[config.mk]
export PLATFORM = asap7
export DESIGN_NAME = mux_tree_pipe
export DESIGN_NICKNAME = d
export VERILOG_FILES = /design/src/rtl/mux_tree_pkg.sv /design/src/rtl/mux_tree_pipe_mux4_stage.sv /design/src/rtl/mux_tree_pipe.sv
export SDC_FILE = /design/constraint.sdc
export NUM_CORES = 1
export LEC_CHECK = 0
export BUFFER_PORTS_ARGS = -buffer_cell BUFx2_ASAP7_75t_R
export CAP_MARGIN = 5
export CORE_MARGIN = 1.2
export CORE_UTILIZATION = 40
export CORNER = BC
export CTS_CLUSTER_DIAMETER = 15
export DETAILED_ROUTE_END_ITERATION = 8
export PLACE_DENSITY = 0.66
export SLEW_MARGIN = 25
export SYNTH_ARGS = -nofsm -noshare
export SYNTH_HDL_FRONTEND = slang
export SYNTH_SLANG_ARGS = --single-unit
[constraint.sdc]
# times in ps, capacitances in fF
create_clock -name clk -period 180 [get_ports clk]
set_input_delay 18 -clock clk [delete_from_list [all_inputs] [get_ports clk]]
set_output_delay 18 -clock clk [all_outputs]
set_load 1 [all_outputs]
[src/rtl/mux_tree_pkg.sv]
// Shared sizing helpers, radix constant and the per-stage control record for
// the pipelined mux tree.
package mux_tree_pkg;

    localparam int MUX_RADIX = 4;
    // Covers the largest supported NUM_IN (256 channels).
    localparam int MAX_SEL_W = 8;

    // Control half of a stage register. The data words ride alongside as a
    // flat vector because their width is set per instance.
    typedef struct packed {
        logic [MAX_SEL_W-1:0] sel_rem;
        logic [MAX_SEL_W-1:0] sel_full;
        logic                 valid;
    } stage_t;

    function automatic int clog2(input int n);
        int r = 0;
        while ((1 << r) < n) r++;
        return r;
    endfunction

    function automatic int levels(input int sel_w);
        return (sel_w + 1) / 2;
    endfunction

endpackage

[src/rtl/mux_tree_pipe_mux4_stage.sv]
// One registered radix-4 level: every group of four words collapses to one
// using the low select pair, and the remaining select bits shift down.
module mux4_stage
    import mux_tree_pkg::*;
#(
    parameter int DATA_W = 1,
    parameter int FAN_IN = 4,
    localparam int FAN_OUT = FAN_IN / MUX_RADIX
) (
    input  logic                      clk,
    input  logic                      rst,
    input  logic                      en,
    input  logic [FAN_IN*DATA_W-1:0]  in_words,
    input  stage_t                    in_ctl,
    output logic [FAN_OUT*DATA_W-1:0] out_words,
    output stage_t                    out_ctl
);

    logic [1:0]                pair;
    logic [FAN_OUT*DATA_W-1:0] pick;

    assign pair = in_ctl.sel_rem[1:0];

    always_comb begin
        pick = '0;
        for (int g = 0; g < FAN_OUT; g++) begin
            pick[g*DATA_W +: DATA_W] = in_words[(g*MUX_RADIX + int'(pair))*DATA_W +: DATA_W];
        end
    end

    always_ff @(posedge clk or posedge rst) begin
        if (rst) begin
            out_words <= '0;
            out_ctl   <= '0;
        end else if (en) begin
            out_words        <= pick;
            out_ctl.sel_rem  <= in_ctl.sel_rem >> 2;
            out_ctl.sel_full <= in_ctl.sel_full;
            out_ctl.valid    <= in_ctl.valid;
        end
    end

endmodule

[src/rtl/mux_tree_pipe.sv]
// Pipelined NUM_IN:1 selector built from radix-4 register stages.
// Define MUX_SCAN_EN to compile in the auto-scan channel stepper.
module mux_tree_pipe
    import mux_tree_pkg::*;
#(
    parameter int NUM_IN = 16,
    parameter int DATA_W = 1,
    parameter int DWELL  = 1,
    localparam int SEL_W  = clog2(NUM_IN),
    localparam int LEVELS = levels(SEL_W)
) (
    input  logic                     clk,
    input  logic                     rst,
    input  logic                     en,
    input  logic [NUM_IN*DATA_W-1:0] in_data,
    input  logic [SEL_W-1:0]         in_sel,
    input  logic                     in_valid,
    input  logic                     scan_mode,
    output logic [DATA_W-1:0]        out_data,
    output logic [SEL_W-1:0]         out_sel,
    output logic                     out_valid
);

    localparam int LEAVES    = 1 << (2 * LEVELS);
    localparam int LEAF_BITS = LEAVES * DATA_W;

    logic [SEL_W-1:0]     eff_sel;
    logic [LEAF_BITS-1:0] leaf_words;
    stage_t               head_ctl;
    logic [MAX_SEL_W-1:0] sel_rem_unused;

`ifdef MUX_SCAN_EN
    logic [SEL_W-1:0] scan_ch;
    logic [15:0]      dwell_cnt;

    // Counters step only on beats accepted while scanning; a wrap uses the
    // pre-increment channel for the beat that triggers it.
    always_ff @(posedge clk or posedge rst) begin
        if (rst) begin
            scan_ch   <= '0;
            dwell_cnt <= '0;
        end else if (en && in_valid && scan_mode) begin
            if (dwell_cnt == 16'(DWELL - 1)) begin
                dwell_cnt <= '0;
                scan_ch   <= (scan_ch == SEL_W'(NUM_IN - 1)) ? '0 : scan_ch + 1'b1;
            end else begin
                dwell_cnt <= dwell_cnt + 16'd1;
            end
        end
    end

    assign eff_sel = scan_mode ? scan_ch : in_sel;
`else
    logic scan_mode_unused;
    localparam int DWELL_UNUSED = DWELL;

    assign scan_mode_unused = scan_mode;
    assign eff_sel          = in_sel;
`endif

    // Leaves beyond NUM_IN read as zero so out-of-range selects return 0.
    assign leaf_words = LEAF_BITS'(in_data);

    always_comb begin
        head_ctl          = '0;
        head_ctl.sel_rem  = MAX_SEL_W'(eff_sel);
        head_ctl.sel_full = MAX_SEL_W'(eff_sel);
        head_ctl.valid    = in_valid;
    end

    for (genvar k = 0; k < LEVELS; k++) begin : g_stage
        localparam int FAN_IN = LEAVES >> (2 * k);

        logic [FAN_IN*DATA_W-1:0]           words;
        stage_t                             ctl;
        logic [FAN_IN/MUX_RADIX*DATA_W-1:0] q_words;
        stage_t                             q_ctl;

        if (k == 0) begin : g_head
            assign words = leaf_words;
            assign ctl   = head_ctl;
        end else begin : g_link
            assign words = g_stage[k-1].q_words;
            assign ctl   = g_stage[k-1].q_ctl;
        end

        mux4_stage #(
            .DATA_W(DATA_W),
            .FAN_IN(FAN_IN)
        ) u_stage (
            .clk      (clk),
            .rst      (rst),
            .en       (en),
            .in_words (words),
            .in_ctl   (ctl),
            .out_words(q_words),
            .out_ctl  (q_ctl)
        );
    end

    assign out_data       = g_stage[LEVELS-1].q_words;
    assign out_sel        = SEL_W'(g_stage[LEVELS-1].q_ctl.sel_full);
    assign out_valid      = g_stage[LEVELS-1].q_ctl.valid;
    assign sel_rem_unused = g_stage[LEVELS-1].q_ctl.sel_rem;

endmodule

Word level (Yosys, flattened, before mapping)
Cells that the tools add are included.
Storage, ports and cells
  input bits: 25
  output and inout port bits: 6
  logic and storage cells: 15
  register bits after elaboration: 17
Operators by class
  $add $sub $neg: 3
  shifts and indexed selects: 5
Operators with widths (count)
  16-bit by 32-bit variable part select with 1-bit output: 3
  16-bit by 3-bit variable part select with 1-bit output: 1
  4-bit by 2-bit adder with 5-bit output, first input constant: 2
  3-bit by 2-bit adder with 4-bit output, first input constant: 1
  4-bit by 3-bit variable part select with 1-bit output: 1

Logic depth before layout (Yosys ltp)
Gate-level depths: netlist of the first run.
  depth after elaboration: 2
  gate-level depth with buffers: 4
  mapped depth without buffers: 3

Hierarchy
A second synthesis of the first run with hierarchy kept.
Unflattened totals
  cell total of the unflattened synthesis: 191
  area, all modules: 25.763 um2
Modules (own cells, without submodules)
  mux4_stage (g_stage[0].u_stage): area an instance 14.609 um2, sequential area each 7.203 um2, times used 1, cells an instance 109
  mux4_stage (g_stage[1].u_stage): area an instance 11.110 um2, sequential area each 6.065 um2, times used 1, cells an instance 81
  mux_tree_pipe: area an instance 0.044 um2, sequential area each 0.000 um2, times used 1, cells an instance 1

Worst setup path before layout of the first run
No wires, ideal clock.
  kind: reg2reg
  start: reg g_stage[0].u_stage.out_ctl[9] (netlist name)
  end: reg g_stage[1].u_stage.out_words
  stages on the path, launching flop included: 4
  data required time: 165.2 ps
  clock period less this slack: 119.5 ps
  setup time: 14.8 ps
  arrival time: 104.7 ps
  buffers on the path: 0
  setup slack: 60.5 ps
  cell sequence: DFFASRHQNx1 -> AND2x2 -> AOI21x1 -> OA222x2
On the way
  longest elaborated chain between the ends: 1
Ends and longest elaborated chain
  from (decl): line mux_tree_pipe_mux4_stage.sv:16  | output stage_t out_ctl
  4-bit by 3-bit variable part select with 1-bit output: line mux_tree_pipe_mux4_stage.sv:27  | pick[g*DATA_W +: DATA_W] = in_words[(g*MUX_RADIX + int'(pair))*DATA_W +: DATA_W];
  to (signal assigned): line mux_tree_pipe_mux4_stage.sv:36  | out_words <= pick;
  to (decl): line mux_tree_pipe_mux4_stage.sv:15  | output logic [FAN_OUT*DATA_W-1:0] out_words,
Every way passes these cells.
A chain may end at the register's enable or synchronous reset.

Final worst setup path of the first run
Same ends and word-level chain as after synthesis.

==> results.sh, run 1 <==
export IMPL_outcome="completed"
export IMPL_cts_tree="built"
export IMPL_cts_htree_levels=1
export IMPL_crit_slowest_cell="DFFASRHQNx1"
export IMPL_cts_root_buf="BUFx2"
export IMPL_period_share=0.698
export IMPL_regToRegStartpoint="g_stage[0].u_stage.out_ctl[9]"
export IMPL_route_detailed_drc=0
export IMPL_endpoint="g_stage[1].u_stage.out_words"
export IMPL_drv_cap=0
export IMPL_path_clk_slew_ps=19
export IMPL_synth_cell_type_count=18
export IMPL_dpl_cell_count=158
export IMPL_clock_latency_ps=31
export IMPL_syn_instance_count=80
export IMPL_grt_pass1_wl_um=323
export IMPL_synth_seq_cells=15
export IMPL_num_vias=843
export IMPL_criticalPathCategory="register to register"
export IMPL_relSlewSlack=0.725
export IMPL_fin_tns_setup_ps=0
export IMPL_clk_path_buf_depth=2
export IMPL_grt_overflow_total=0
export IMPL_worstMarginPinSlew_ps=87.9
export IMPL_yosys_warnings=1
export IMPL_syn_to_final_growth_pct=33.9
export IMPL_p_leak_uw=0.00722
export IMPL_synth_most_common_cell="DFFASRHQNx1"
export IMPL_drtPass1Iterations=2
export IMPL_power_density_nw_per_um2=17500
export IMPL_dr_wl_m3_um=89
export IMPL_drive_above_1_share=0.472
export IMPL_finalClockSkew_ps=1.92
export IMPL_worstSetupStartpoint="g_stage[0].u_stage.out_ctl[9]"
export IMPL_ys_top_cells_by_count="DFFASRHQNx1 (15), NAND2x1 (13), INVx1 (12)"
export IMPL_min_path_cells=3
export IMPL_final_area_um2=15.8
export IMPL_wl_m2_um=66
export IMPL_critPathMaxStageDelay_ps=56
export IMPL_ff2ff_setup_slack_ps=54
export IMPL_routed_via_density=5.11
export IMPL_rsz0062_at_grt="no"
export IMPL_start_kind="register"
export IMPL_wl_um=201
export IMPL_ios=31
export IMPL_rows=19
export IMPL_setup_violations=0
export IMPL_grtUsageTotal=0.0411
export IMPL_antenna_left=0
export IMPL_synth_area_leaders="DFFASRHQNx1 (48%), NAND2x1 (9.6%), OA21x2 (7.8%), AOI221x1 (6.9%), INVx1 (4.4%)"
export IMPL_min_period_ps=126
export IMPL_synth_top_area_frac=0.480
export IMPL_wl_per_cell_um=1.22
export IMPL_final_cells=165
export IMPL_worstHoldPathType="input pin to register"
export IMPL_timing_final_max_slew_violations=0
export IMPL_route_m4_wl_um=23
export IMPL_nets=153
export IMPL_synth_area_um2=11.8
export IMPL_end_kind="register"
export IMPL_synth_area_leader_cell="DFFASRHQNx1"
export IMPL_yosysSeqAreaShare=0.480
export IMPL_cts_buffers=3
export IMPL_synthArstFlopShare=1.00
export IMPL_diodes=0
export IMPL_crit_required_ps=200
export IMPL_grt_max_degree=16
export IMPL_arrival_ps=146
export IMPL_fmaxAchievable_mhz=7960
export IMPL_die_area_um2=61.5
export IMPL_hold_violations=0
export IMPL_ys_flop_type="DFFASRHQNx1"
export IMPL_core_area_um2=27.4
export IMPL_placed_area_um2=15.3
export IMPL_gp_congestion=0.452
export IMPL_die_w_um=7.84
export IMPL_drtIter0Drc=17
export IMPL_grt_pass1_vias=823
export IMPL_hold_ws_ps=3.26
export IMPL_avgSynthCellArea_um2=0.148
export IMPL_post_cts_setup_buffer_count=0
export IMPL_worstReg2RegEnd="g_stage[1].u_stage.out_words"
export IMPL_dp_final_hpwl_um=171
export IMPL_worstPathMaxFanout=5
export IMPL_peakVddDrop_mv=7.88
export IMPL_die_y_um=7.84
export IMPL_cp_cell_sequence="AND2x2 > AOI21x1 > OA222x2"
export IMPL_clkSinkCount=15
export IMPL_portBuffers=29
export IMPL_reg2regPathDepth=3
export IMPL_initial_core_util=0.432
-- worst min-delay path by stage --
stage	startpoint	endpoint	slack (ps)
after floorplan	in_valid	g_stage[0].u_stage.out_ctl[0]	22
after global placement	in_sel[2]	g_stage[0].u_stage.out_ctl[9]	34
after detailed placement	in_sel[3]	g_stage[0].u_stage.out_ctl[10]	34
after CTS	in_data[1]	g_stage[0].u_stage.out_words[0]	3
after global routing	in_data[13]	g_stage[0].u_stage.out_words[3]	2
final	in_data[13]	g_stage[0].u_stage.out_words[3]	3
-- cells by family (layout without fill, tap and decap cells) --
logic type,after synthesis,in the layout,share of synthesized area
AOI/OAI and AO/OA,25,25,0.270
and+or+nand+nor,22,22,0.163
buffers and inverters,17,50,0.0837
DFF,15,15,0.480
other,1,15,0.00369
-- critical path: cells and delay by family, from the launching register on --
family,cells,cell delay [ps]
AND/OR/NAND/NOR,1,24
AO/OA/AOI/OAI,2,35
flip-flops,1,56
-- flip-flops by register name, summed over array words and instances (netlist names) --
register,flops
g_stage.u_stage.out_words,5
g_stage.u_stage.out_ctl,10
-- per-layer routing --
layer,vias to the layer above,GRT usage,share of wire
M7,-,0,0
M3,51,0.0760,0.44
M5,0,0.0212,0.11
M6,0,0,0
M4,21,0.0269,0.11
M1,340,-,-
M2,431,0.0805,0.33
-- area by class of cell --
| cell class | count | area [µm²] |
|---|---|---|
| fill | 159 | 11.6 |
| clock buffer | 4 | 0.292 |
| tap | 38 | 1.11 |
| multi-input combinational | 47 | 5.12 |
| sequential | 15 | 5.69 |
| tie | 15 | 0.656 |
| timing repair buffer | 32 | 2.33 |
| inverter | 14 | 0.656 |
-- placed cells by master, fill, tap and decap left out, drive strengths merged --
master / n
BUF: 36
DFFASRHQN: 15
TIEHI: 15
INV: 14
NAND2: 13
OA21: 9
OR2: 5
OAI21: 4
OA211: 4
AOI221: 4
AOI21: 3
AND2: 3
NOR2: 1
OA222: 1
-- power by group --
part	total [µW]	switching [µW]	internal, µW
clock network	68.0	38.4	29.6
registers	136	9.60	126
logic	73.2	35.2	37.9
-- through the flow --
step / total power, µW / utilization / setup WS (ps)
floorplan: 189 / - / 60.5
global placement: 211 / 0.559 / 39.1
detailed placement: 211 / 0.559 / 37.5
CTS: 279 / 0.578 / 54.3
global route: 287 / 0.578 / 52.7
finish: 277 / 0.578 / 54.3
-- timing repair --
item / in CTS / in global routing
hold endpoints to repair: 3 / 0
resized for setup: 0 / 0
hold buffers: 3 / 0
No activity file was read; power rests on OpenSTA's default activity.
==> inputs of run 2 (changes only) <==
clock period = 117 ps   (was 180 ps; I/O delays follow)
==> run 2 against run 1 <==
The flow now finishes with violations (setup timing). Worst setup slack got worse by 57 ps. First-iteration DRC count up 29%. Global-route usage grew 0.72 points. Die area unchanged. Total power grew 62%. Clock power grew 66%. Maximum frequency up 4.8%. Critical path type unchanged. Sequential power up 53%.
==> results.sh, run 2 (synthesized netlist as in run 1, its figures left out) <==
export IMPL_clock_latency_ps=33
export IMPL_hold_end="g_stage[0].u_stage.out_ctl[2]"
export IMPL_route_detailed_drc=0
export IMPL_path_clk_slew_ps=23
export IMPL_wl_per_cell_um=1.31
export IMPL_gp_congestion=0.450
export IMPL_fmaxAchievable_mhz=8340
export IMPL_p_clk_frac=0.253
export IMPL_crit_required_ps=138
export IMPL_antenna_left=0
export IMPL_syn_to_final_growth_pct=42.4
export IMPL_grt_max_degree=16
export IMPL_drtPass1Iterations=2
export IMPL_drive_above_1_share=0.514
export IMPL_p_int_uw=303
export IMPL_nets=164
export IMPL_power_density_nw_per_um2=26600
export IMPL_initial_core_util=0.432
export IMPL_largest_reg_flops=10
export IMPL_ctsResizeCount=0
export IMPL_criticalPathCategory="register to register"
export IMPL_worstHoldPathType="input pin to register"
export IMPL_portBuffers=29
export IMPL_power_uw=448
export IMPL_relSlewSlack=0.705
export IMPL_worstReg2RegEnd="g_stage[1].u_stage.out_words"
export IMPL_seq_power_share=0.465
export IMPL_worstMarginPinSlew_ps=94.5
export IMPL_diodes=0
export IMPL_die_area_um2=61.5
export IMPL_drtIter0Drc=22
export IMPL_rsz0062_at_grt="yes"
export IMPL_crit_slowest_cell="DFFASRHQNx1"
export IMPL_hold_violations=0
export IMPL_critical_path_buf_inv_count=0
export IMPL_wl_um=231
export IMPL_drv_cap=0
export IMPL_outcome="finished with violations"
export IMPL_grt_pass1_wl_um=371
export IMPL_clkSinkCount=15
export IMPL_finalWorstSetupSlack_ps=-2.96
export IMPL_core_area_um2=27.4
export IMPL_num_vias=916
export IMPL_finalClockSkew_ps=2.03
export IMPL_grt_overflow_total=0
export IMPL_ios=31
export IMPL_post_cts_setup_buffer_count=0
export IMPL_cp_cell_sequence="AND2x2 > AOI21x1 > OA222x2"
export IMPL_worstPathMaxFanout=5
export IMPL_fin_util=0.615
export IMPL_rows=19
export IMPL_mostFrequentLayoutCell="BUFx2"
export IMPL_routed_via_density=5.20
export IMPL_top_register="g_stage.u_stage.out_ctl"
export IMPL_grtUsageTotal=0.0483
export IMPL_critPathMaxStageDelay_ps=53
export IMPL_grt_pass1_vias=939
export IMPL_regToRegStartpoint="g_stage[0].u_stage.out_ctl[9]"
export IMPL_arrival_ps=141
export IMPL_cts_tree="built"
export IMPL_timing_final_max_slew_violations=0
export IMPL_period_share=1.03
export IMPL_p_sw_uw=145
export IMPL_die_w_um=7.84
export IMPL_start_kind="register"
export IMPL_min_path_cells=3
export IMPL_die_y_um=7.84
export IMPL_ff2ff_setup_slack_ps=-3
export IMPL_dp_final_hpwl_um=186
export IMPL_fill_cells=157
export IMPL_peakVddDrop_mv=12.3
export IMPL_cp_top_family="flip-flops"
export IMPL_p_leak_uw=0.00795
export IMPL_p_sw_frac=0.324
export IMPL_violations="setup timing"
export IMPL_clk_path_buf_depth=2
export IMPL_reg_top3="g_stage.u_stage.out_ctl x10, g_stage.u_stage.out_words x5"
export IMPL_combPwrFrac=0.283
export IMPL_cts_root_buf="BUFx2"
export IMPL_cts_buffers=3
export IMPL_setup_violations=1
export IMPL_cts_htree_levels=1
export IMPL_min_period_ps=120
export IMPL_end_kind="register"
export IMPL_final_cell_mix="BUFx2 (41), DFFASRHQNx1 (15), TIEHIx1 (15)"
export IMPL_hold_start="in_sel[1]"
export IMPL_reg2regPathDepth=3
-- run 2: metrics by stage --
stage                     instances  hold slack [ps]  setup WS (ps)  setup TNS, ps  cell area, µm²
after floorplan                  94             16.1         -0.870         -0.870            12.5
after global placement          163             27.7           1.33              0            15.9
after detailed placement        163             27.9         -0.194         -0.194            15.9
after CTS                       176             1.24          -2.84          -2.84            16.9
after global routing            176           0.0686          -5.26          -5.26            16.9
final                           176             1.22          -2.96          -2.96            16.9
-- run 2: worst max path at each step --
stage                                        startpoint                           end  slack (ps)  cells past startpoint
after CTS                 g_stage[0].u_stage.out_ctl[9]  g_stage[1].u_stage.out_words          -3                      3
after global placement    g_stage[0].u_stage.out_ctl[9]  g_stage[1].u_stage.out_words           1                      3
final                     g_stage[0].u_stage.out_ctl[9]  g_stage[1].u_stage.out_words          -3                      3
after detailed placement  g_stage[0].u_stage.out_ctl[9]  g_stage[1].u_stage.out_words        -0.2                      3
after global routing      g_stage[0].u_stage.out_ctl[9]  g_stage[1].u_stage.out_words          -5                      3
after floorplan           g_stage[0].u_stage.out_ctl[9]  g_stage[1].u_stage.out_words        -0.9                      3
-- run 2: worst register-to-register path, stage by stage (launching register included) --
cell and delay (ps):
DFFASRHQNx1 53, AND2x2 21, AOI21x1 8, OA222x2 25
-- run 2: cell type report --
class                      count  area (µm²)  area share
clock buffer                   3       0.219      0.0130
sequential                    15        5.69       0.337
inverter                      14       0.656      0.0389
tie                           15       0.656      0.0389
timing repair buffer          43        3.32       0.197
clock inverter                 1      0.0875     0.00519
tap                           38        1.11      0.0657
multi-input combinational     47        5.12       0.304
-- run 2: repair_timing --
| item | CTS | global route |
|---|---|---|
| hold buffers | 9 | 0 |
| endpoints found under the setup margin | 1 | 1 |
| hold endpoints to repair | 23 | 0 |
-- run 2: per-layer routing --
layer | wire (µm) | global-route usage | up-vias
M1 | - | - | 362
M3 | 112 | 0.0938 | 53
M2 | 76 | 0.0975 | 475
M4 | 20 | 0.0220 | 26
M7 | 0 | 0 | -
M5 | 21 | 0.0254 | 0
M6 | 0 | 0 | 0
-- run 2: power by group through the flow --
stage	clock, µW	sequential [µW]	combinational, µW
after floorplan	0	212	78.4
after global placement	0	214	120
after detailed placement	0	214	121
after CTS	113	208	128
after global routing	121	210	134
final	113	208	127
==> inputs of run 3 (changes only) <==
CTS_BUF_LIST = BUFx4_ASAP7_75t_R   (was default)
SKIP_CTS_REPAIR_TIMING = 1   (was default)
==> run 3 against run 2 <==
The run still ends with setup timing unresolved. Clock power is 23% higher. Total power is 9.2% higher. Sequential share of layout area is 1.3 points lower. Critical path type unchanged. Highest routed layer unchanged.
==> results.sh, run 3 (synthesized netlist as in run 1, its figures left out) <==
export IMPL_setup_violations=1
export IMPL_power_density_nw_per_um2=27800
export IMPL_largest_reg_flops=10
export IMPL_cts_htree_levels=1
export IMPL_critical_path_buf_inv_count=0
export IMPL_cts_root_buf="BUFx4"
export IMPL_core_area_um2=27.4
export IMPL_nets=171
export IMPL_rows=19
export IMPL_drive_above_1_share=0.538
export IMPL_cp_top_family="flip-flops"
export IMPL_dr_wl_m3_um=116
export IMPL_initial_core_util=0.432
export IMPL_path_clk_slew_ps=15
export IMPL_crit_slowest_cell="DFFASRHQNx1"
export IMPL_finalClockSkew_ps=1.43
export IMPL_antenna_left=0
export IMPL_fill_cells=154
export IMPL_end_kind="register"
export IMPL_die_w_um=7.84
export IMPL_drv_cap=0
export IMPL_worstMarginPinSlew_ps=94.6
export IMPL_peakVddDrop_mv=13.4
export IMPL_final_cell_mix="BUFx2 (38), DFFASRHQNx1 (15), TIEHIx1 (15)"
export IMPL_mostFrequentLayoutCell="BUFx2"
export IMPL_cp_cell_sequence="AND2x2 > AOI21x1 > OA222x2"
export IMPL_hold_ws_ps=1.14
export IMPL_outcome="finished with violations"
export IMPL_hold_violations=0
export IMPL_crit_required_ps=142
export IMPL_portBuffers=29
export IMPL_worstHoldPathType="input pin to register"
export IMPL_route_detailed_drc=0
export IMPL_diodes=0
export IMPL_grt_max_degree=16
export IMPL_p_leak_uw=0.00859
export IMPL_route_m4_wl_um=17
export IMPL_wl_m2_um=82
export IMPL_reg_top3="g_stage.u_stage.out_ctl x10, g_stage.u_stage.out_words x5"
export IMPL_grtUsageTotal=0.0464
export IMPL_relSlewSlack=0.704
export IMPL_drtPass1Iterations=2
export IMPL_top_register="g_stage.u_stage.out_ctl"
export IMPL_power_uw=489
export IMPL_num_vias=979
export IMPL_critPathMaxStageDelay_ps=52
export IMPL_arrival_ps=144
export IMPL_cts_tree="built"
export IMPL_grt_overflow_total=0
export IMPL_die_y_um=7.84
export IMPL_worstPathMaxFanout=5
export IMPL_clk_path_buf_depth=2
export IMPL_criticalPathCategory="register to register"
export IMPL_routed_via_density=5.35
export IMPL_die_area_um2=61.5
export IMPL_cts_buffers=3
export IMPL_clock_latency_ps=38
export IMPL_violations="setup timing"
export IMPL_wl_per_cell_um=1.30
export IMPL_start_kind="register"
export IMPL_rsz0062_at_grt="yes"
export IMPL_ios=31
export IMPL_wl_um=238
export IMPL_fmaxAchievable_mhz=8410
export IMPL_grt_pass1_vias=905
export IMPL_gp_congestion=0.450
export IMPL_grt_pass1_wl_um=352
export IMPL_drtIter0Drc=23
export IMPL_syn_to_final_growth_pct=48.3
export IMPL_finalWorstSetupSlack_ps=-1.92
export IMPL_timing_final_max_slew_violations=0
export IMPL_dp_final_hpwl_um=186
export IMPL_period_share=1.02
export IMPL_clkSinkCount=15
export IMPL_min_period_ps=119
## run 3: where the power goes
| part | internal [µW] | switching (µW) | leakage [µW] |
|---|---|---|---|
| Clock | 66.8 | 72.2 | 0.000294 |
| Sequential | 195 | 14.1 | 0.00185 |
| Combinational | 79.7 | 61.1 | 0.00645 |
## run 3: tightest hold or removal path, stage by stage
cell	delay, ps
BUFx2	10
INVx1	4
OA211x2	17
AOI221x1	8
## run 3: worst paths after layout
path	startpoint	endpoint	slack [ps]	cells after the start
hold / removal	in_data[6]	g_stage[0].u_stage.out_words[1]	1	4
min in group asynchronous	rst	g_stage[1].u_stage.out_ctl[3]	4	3
setup reg to reg	g_stage[0].u_stage.out_ctl[9]	g_stage[1].u_stage.out_words	-2	3
setup / recovery	g_stage[0].u_stage.out_ctl[9]	g_stage[1].u_stage.out_words	-2	3
max in group asynchronous	rst	g_stage[0].u_stage.out_ctl[9]	95	3
hold reg to reg	g_stage[0].u_stage.out_ctl[2]	g_stage[0].u_stage.out_ctl[2]	40	1
## run 3: through the flow
step           setup WS, ps  utilization  cells  TNS [ps]  instance area (µm²)
3_3_place_gp           1.33        0.579    163         0                 15.9
3_5_place_dp         -0.194        0.579    163    -0.194                 15.9
4_1_cts               -1.78        0.594    167     -1.78                 16.3
2_1_floorplan        -0.870            -     94    -0.870                 12.5
5_1_grt               -4.61        0.640    183     -5.89                 17.6
6_report              -1.92        0.640    183     -1.92                 17.6
## run 3: cell type report
type / count / area [µm²] / area share
clock buffers: 3 / 0.306 / 0.0174
inverters: 14 / 0.656 / 0.0374
well taps: 38 / 1.11 / 0.0631
tie cells: 15 / 0.656 / 0.0374
repair buffers: 50 / 3.94 / 0.224
clock inverters: 1 / 0.0875 / 0.00498
multi-input cells: 47 / 5.12 / 0.292
flip-flops and latches: 15 / 5.69 / 0.324
## run 3: layer usage
layer  share of wire  vias to the layer above  global-route usage
M1                 -                      376                   -
M7                 0                        -                   0
M5             0.092                        0              0.0318
M3              0.49                       55              0.0844
M6                 0                        0                   0
M4             0.071                       28              0.0200
M2              0.34                      520              0.0950
